==> config.mk <==
export PLATFORM = ihp-sg13g2
export DESIGN_NAME = lock_controller
export DESIGN_NICKNAME = d
export VERILOG_FILES = /design/src/rtl/lock_pkg.sv /design/src/rtl/lock_controller.sv
export SDC_FILE = /design/constraint.sdc
export NUM_CORES = 1
export LEC_CHECK = 0
export ABC_AREA = 1
export BUFFER_PORTS_ARGS = -buffer_cell sg13g2_buf_4
export CAP_MARGIN = 25
export CORE_ASPECT_RATIO = 1.2
export CORE_MARGIN = 20
export CORE_UTILIZATION = 45
export DETAILED_ROUTE_END_ITERATION = 10
export PLACE_DENSITY = 0.76
export SLEW_MARGIN = 20
export SYNTH_ARGS = -nofsm -noshare
export SYNTH_HDL_FRONTEND = slang
export SYNTH_SLANG_ARGS = --single-unit
==> constraint.sdc <==
create_clock -name clk -period 2.14 [get_ports clk]
set_clock_uncertainty 0.1 [all_clocks]
set_input_delay 0.214 -clock clk [delete_from_list [all_inputs] [get_ports clk]]
set_output_delay 0.214 -clock clk [all_outputs]
set_load 0.005 [all_outputs]
==> src/rtl/lock_pkg.sv <==
// rtl/lock_pkg.sv - shared state type and seven-segment constants for lock_controller
package lock_pkg;

   typedef enum logic [1:0] {
      LOCKED  = 2'd0,
      OPEN    = 2'd1,
      LOCKOUT = 2'd2
   } lock_state_t;

   localparam logic [8:0] SEG_L   = 9'h038;
   localparam logic [8:0] SEG_O   = 9'h03f;
   localparam logic [8:0] SEG_E   = 9'h079;
   localparam logic [8:0] SEG_ALL = 9'h07f;

   function automatic logic [8:0] seg_digit(input logic [3:0] d);
      logic [8:0] r;
      case (d)
         4'd0:    r = 9'h03f;
         4'd1:    r = 9'h006;
         4'd2:    r = 9'h05b;
         4'd3:    r = 9'h04f;
         4'd4:    r = 9'h066;
         4'd5:    r = 9'h06d;
         4'd6:    r = 9'h07d;
         4'd7:    r = 9'h007;
         4'd8:    r = 9'h07f;
         4'd9:    r = 9'h06f;
         default: r = 9'h000;
      endcase
      return r;
   endfunction

endpackage

==> src/rtl/lock_controller.sv <==
// rtl/lock_controller.sv - coded lock sequencer with timed open window and alarm lockout
module lock_controller
   import lock_pkg::*;
#(
   parameter logic [3:0] PASSWORD       = 4'b0101,
   parameter int         MAX_TRIES      = 3,
   parameter int         OPEN_CYCLES    = 24_000_000,
   parameter int         LOCKOUT_CYCLES = 120_000_000
) (
   input  logic       clk,
   input  logic       rst,
   input  logic [3:0] code,
   input  logic       key_pulse,
   output logic       led1,
   output logic       led2,
   output logic [8:0] seg_led_1,
   output logic [8:0] seg_led_2,
   output logic [1:0] state_o
);

   localparam int MAX_CYCLES = (OPEN_CYCLES > LOCKOUT_CYCLES) ? OPEN_CYCLES : LOCKOUT_CYCLES;
   localparam int TW         = $clog2(MAX_CYCLES + 1);

   localparam logic [TW-1:0] OPEN_LOAD    = TW'(OPEN_CYCLES - 1);
   localparam logic [TW-1:0] LOCKOUT_LOAD = TW'(LOCKOUT_CYCLES - 1);
   localparam logic [3:0]    TRIES_FULL   = 4'(MAX_TRIES);

   lock_state_t   r_state, w_next_state;
   logic [3:0]    r_tries, w_next_tries;
   logic [TW-1:0] r_timer, w_next_timer;

   logic          r_led1, r_led2, w_led1, w_led2;
   logic [8:0]    r_seg1, r_seg2, w_seg1, w_seg2;

   always_ff @(posedge clk or negedge rst) begin
      if (!rst) begin
         r_state <= LOCKED;
         r_tries <= TRIES_FULL;
         r_timer <= '0;
         r_led1  <= 1'b1;
         r_led2  <= 1'b1;
         r_seg1  <= seg_digit(TRIES_FULL);
         r_seg2  <= SEG_L;
      end else begin
         r_state <= w_next_state;
         r_tries <= w_next_tries;
         r_timer <= w_next_timer;
         r_led1  <= w_led1;
         r_led2  <= w_led2;
         r_seg1  <= w_seg1;
         r_seg2  <= w_seg2;
      end
   end

   // Expiry is tested before key_pulse so a coincident pulse never reopens or re-evaluates.
   always_comb begin
      w_next_state = r_state;
      w_next_tries = r_tries;
      w_next_timer = r_timer;
      case (r_state)
         LOCKED: begin
            if (key_pulse) begin
               if (code == PASSWORD) begin
                  w_next_state = OPEN;
                  w_next_timer = OPEN_LOAD;
                  w_next_tries = TRIES_FULL;
               end else if (r_tries > 4'd1) begin
                  w_next_tries = r_tries - 4'd1;
               end else begin
                  w_next_state = LOCKOUT;
                  w_next_tries = 4'd0;
                  w_next_timer = LOCKOUT_LOAD;
               end
            end
         end
         OPEN: begin
            if (r_timer == '0) begin
               w_next_state = LOCKED;
            end else if (key_pulse) begin
               w_next_state = LOCKED;
               w_next_timer = '0;
            end else begin
               w_next_timer = r_timer - 1'b1;
            end
         end
         LOCKOUT: begin
            if (r_timer == '0) begin
               w_next_state = LOCKED;
               w_next_tries = TRIES_FULL;
            end else begin
               w_next_timer = r_timer - 1'b1;
            end
         end
         default: begin
            w_next_state = LOCKED;
            w_next_tries = TRIES_FULL;
            w_next_timer = '0;
         end
      endcase
   end

   always_comb begin
      w_led1 = 1'b1;
      w_led2 = 1'b1;
      w_seg1 = seg_digit(w_next_tries);
      w_seg2 = SEG_L;
      case (w_next_state)
         OPEN: begin
            w_led1 = 1'b0;
            w_seg1 = SEG_ALL;
            w_seg2 = SEG_O;
         end
         LOCKOUT: begin
            w_led2 = 1'b0;
            w_seg1 = SEG_O;
            w_seg2 = SEG_E;
         end
         default: begin
            w_led1 = 1'b1;
         end
      endcase
   end

   assign led1      = r_led1;
   assign led2      = r_led2;
   assign seg_led_1 = r_seg1;
   assign seg_led_2 = r_seg2;
   assign state_o   = r_state;

endmodule

Word level (Yosys, flattened, before mapping)
Memories as Yosys holds them, arrays and structs flattened. Index checks and enable logic that the tools add are counted.

Magnitude comparators: 1. Reductions and logical operators: 3. Add/sub/neg operators: 2. Equality and inequality tests: 9. Mux-type cells: 23.

Operators with widths (count): two-way mux 27 bit (6); case mux 27 bit (3 select lines) (1); logical NOT 27 bit (1); subtractor 27 x 1 -> 27 bit (second input constant) (1); case mux 9 bit (2 select lines) (1); two-way mux 4 bit (4); case mux 7 bit (2 select lines) (1); two-way mux 2 bit (6); case mux 4 bit (3 select lines) (1); inequality test 2 bit (second input constant) (3); case mux 2 bit (3 select lines) (1); == test 2 x 1 -> 1 bit (second input constant) (2); == test 2 bit (second input constant) (2); == test 4 x 3 -> 1 bit (second input constant) (1); greater-than comparator 4 x 1 -> 1 bit (second input constant) (1); AND reduction 4 bit (1); subtractor 4 x 1 -> 4 bit (second input constant) (1); inequality test 3 bit (second input constant) (1); logical NOT 2 bit (1); two-way mux 1 bit (2).

Output and inout port bits: 22. ROM bits: 112. Memories: 1. Register bits after elaboration: 53.

Memories: (no name shown) (depth 16, width 7, read ports 1, clocked after Yosys merged registers in 0, write ports 0, line lock_pkg.sv:17) `case (d)`.

Longest topological paths before layout
Depth in word-level cells: 7. Depth in mapped cells: 15. Depth with buffers taken out: 15.

Worst setup path before layout
No wires, ideal clock.

Path type: register to register. From: register r_timer[0]. To: register r_timer[0]. Cell stages (with the launch flop): 12. Data arrival time: 1.818 ns. Required time: 1.917 ns. Slack: 0.099 ns. Cell sequence: dfrbpq_1 nor2_2 nand4_1 nor3_2 nand4_1 nor3_2 nand3_1 inv_1 nand3_1 nand2_1 buf_8 mux2_2.

Word-level cells in the longest chain between the ends: 4. Elaborated cells on any way between the ends: 9.

RTL lines: start: declaration (line lock_controller.sv:30) `logic [TW-1:0] r_timer, w_next_timer;`; start signal: assignment (line lock_controller.sv:47) `r_timer <= w_next_timer;`; subtractor 27 x 1 -> 27 bit (line lock_controller.sv:83, lock_controller.sv:91); two-way mux 27 bit (line lock_controller.sv:79) `end else if (key_pulse) begin`; two-way mux 27 bit (line lock_controller.sv:77) `if (r_timer == '0) begin`; case mux 27 bit (3 select lines) (line lock_controller.sv:60) `case (r_state)`.

Several ways; a longest one is shown, not always the timed one. The select of a mux whose other input is x is not followed. A chain may end at the register's enable or synchronous reset.

Worst setup path in the final report
From: register r_timer[1]. To: register r_timer[14].

The elaborated chain is that of the path after synthesis.

==> impl_metrics.yaml <==
worst_setup_path:
  cp_data_arrival_time_ns: 2.03
  reg2reg_from: "r_timer[1]"
  startpoint_type: "flip-flop"
  crit_required_ns: 2.15
  crit_path_max_fanout: 6
  worstSetupPathType: "flip-flop to flip-flop"
  crit_path_end_kind: "flip-flop"
  crit_path_start: "r_timer[1]"
route:
  drcViolationCount: 0
  drt_iter0_markers: 136
  drt-wirelength-per-cell_um: 21.90
  first_pass_iters: 5
  post_drt_via_cell_ratio: 5.930
  num_vias: 2123
  routed_wl_um: 7840
  antenna_left: 0
die:
  die_h_um: 147.9
  core_area_um2: 9112
  initial_core_util_pct: 47.89
  n_tap_cell: 0
  die_area_um2: 19210
  die_x_um: 129.9
  pin_count: 29
  row_count: 27
global_routing:
  antenna_found_initial: 0
  grt_usage_pct: 5.529
  metal3_usage_pct: 8.107
  overflow: 0
  grt_pass1_wl_um: 12050
  grtUsagemetal2_pct: 15.01
  grt_pass1_vias: 1970
  top_usage_layer: "Metal2"
  grt_max_degree: 9
  metal4_usage_pct: 0
clocking:
  cts-buffers-inserted: 9
  clk_path_buf_depth: 2
  cts-root-buf: "buf_4"
  clk_pin_slew_ns: 0.05
  cts_tree: "done"
  htree_levels: 3
  cts_hold_buffers: 0
  clk_latency_ns: 0.23
  cts_sinks: 43
place:
  placed_cell_area_um2: 4697
  gp_congestion: 0.5071
  placed_cells: 332
  io_buffers: 21
  post-dp-hpwl_um: 5897
power:
  ir_worst_vdd_mv: 7.858
  p_int_uw: 1896
  power_switching_share_pct: 27.24
  p_clk_share_pct: 13.0
  p_per_area_nw_per_um2: 522.1
  p_leak_uw: 0.2847
  p_switching_uw: 710.3
  pwr-share-comb_pct: 29.1
  p_seq_share_pct: 57.9
final_layout:
  layout-drive-gt1-share_pct: 17.04
  multiInputGateArea_um2: 1814
  filler_cell_count: 498
  fin_area_um2: 4993
  nNetsFinal: 362
  post-route-util_pct: 54.80
  syn_to_final_growth_pct: 14.43
  register_area_um2: 2110
  antennaDiodeCount: 0
  fin_cells: 358
yosys:
  synthTopCellsByCount: "46 x inv_1, 43 x dfrbpq_1, 39 x nand2_1"
  syn_area_um2: 4364
  ys_types: 29
  ys_ff_latch: 43
  synth_top_area_cell: "dfrbpq_1"
  synthMostInstantiatedCell: "inv_1"
  syn-mean-instance-area_um2: 14.55
  synth_flop_cell: "dfrbpq_1"
  syn_inst: 300
  synth_top_area_share_pct: 48.28
  synth_area_leaders: "dfrbpq_1 48%, nand2_1 6.5%, o21ai_1 6.0%, inv_1 5.7%, a22oi_1 5.7%"
  yosysSeqAreaShare_pct: 48.28
  synth-warning-count: 1
timing:
  fmax_ghz: 0.4934
  worstMarginPinSlew_ns: 0.2783
  hold_viol: 0
  setup_viol: 0
  fin_crit_sh_pct: 94.71
  drv_fanout: 0
  fin_crit_ns: 2.027
  max_slew_margin_pct: 88.90
  fin_tns_setup_ns: 0
  slew_viol_final: 0
  rsz0062_at_grt: "true"
run_status:
  status: "finished clean"
flow_run:
  maxCapViolCount: 0
worst_hold_path:
  min_path_type: "input pin to async pin"
final timing paths:
path,end,slack [ns],cells past startpoint
min in group clk,r_timer[19],0.22,2
max in group asynchronous,r_timer[8],1.31,3
max reg2reg,r_timer[14],0.11,14
min reg2reg,r_timer[19],0.22,2
max,r_timer[14],0.11,14
min,r_timer[16],0.10,1
registers in the layout (all words and copies together) (netlist names):
register	flops
led2	1
seg_led_2	3
r_timer	27
led1	1
seg_led_1	7
r_tries	4
logic make-up (layout without fill, tap and decap cells):
family / after synthesis / in the layout / synth area share (%)
other cells: 2 / 7 / 0.3327
compound gates: 70 / 70 / 16.07
buf+inv: 65 / 118 / 10.15
simple gates: 107 / 107 / 20.54
mux: 3 / 3 / 1.289
flops: 43 / 43 / 48.28
xor+xnor: 10 / 10 / 3.327
stage by stage:
| stage | hold WS (ns) | total power, uW | setup slack [ns] |
|---|---|---|---|
| floorplan | 0.1760 | 2053 | 0.09938 |
| global placement | 0.1930 | 2198 | 0.1888 |
| detailed placement | 0.2003 | 2217 | 0.05460 |
| global route | 0.07692 | 2752 | -0.05892 |
| CTS | 0.09413 | 2563 | 0.04171 |
| finish | 0.1012 | 2607 | 0.1133 |
final cells by class:
type | instances | share of cell area (%)
tie | 7 | 1.017
inverter | 49 | 5.523
clock inverter | 5 | 0.5451
timing repair buffer | 55 | 11.70
sequential | 43 | 42.26
multi-input combinational | 190 | 36.34
clock buffer | 9 | 2.616
placed cells by master (no fill, tap or decap), types with 3 or more instances in the layout:
cell type / instances
a21oi_1: 11
inv_1: 51
nor2_2: 3
xnor2_1: 10
buf_4: 32
nor3_1: 7
a21o_1: 7
nand2_2: 8
nor2_1: 21
a22oi_1: 23
buf_1: 22
nand2_1: 37
o21ai_1: 29
dfrbpq_1: 41
tielo: 4
tiehi: 3
buf_2: 10
nand2b_1: 9
nand3_1: 12
nand4_1: 3
timing repair:
item,in CTS,in global routing
endpoints found under the setup margin,0,34
gates resized for setup,0,16
setup buffers,0,12
critical path: stages, from the launching register on:
cell and delay [ns]:
dfrbpq_2 0.20, nor2_2 0.10, nand4_1 0.24, nor3_2 0.16, nand4_1 0.20, nor3_2 0.16, nand3_1 0.10, buf_4 0.11
inv_1 0.03, nand3_1 0.10, nand2_1 0.07, buf_2 0.11, buf_4 0.12, o21ai_1 0.06, a22oi_1 0.06
power by group through the flow:
stage	Sequential [uW]	Clock [uW]	Combinational (uW)
after CTS	1510	349	702
after global routing	1530	383	835
after global placement	1520	0	683
final	1510	339	758
after detailed placement	1530	0	691
after floorplan	1490	0	558
layer usage:
layer | vias to the layer above | part of all wire (%) | wire length, um
Metal3 | 69 | 40 | 3124
Metal1 | 1112 | - | -
Metal4 | 0 | 4.6 | 360
Metal2 | 942 | 56 | 4354
Metal5 | - | 0 | 0
No activity file was read; power rests on OpenSTA's default activity.
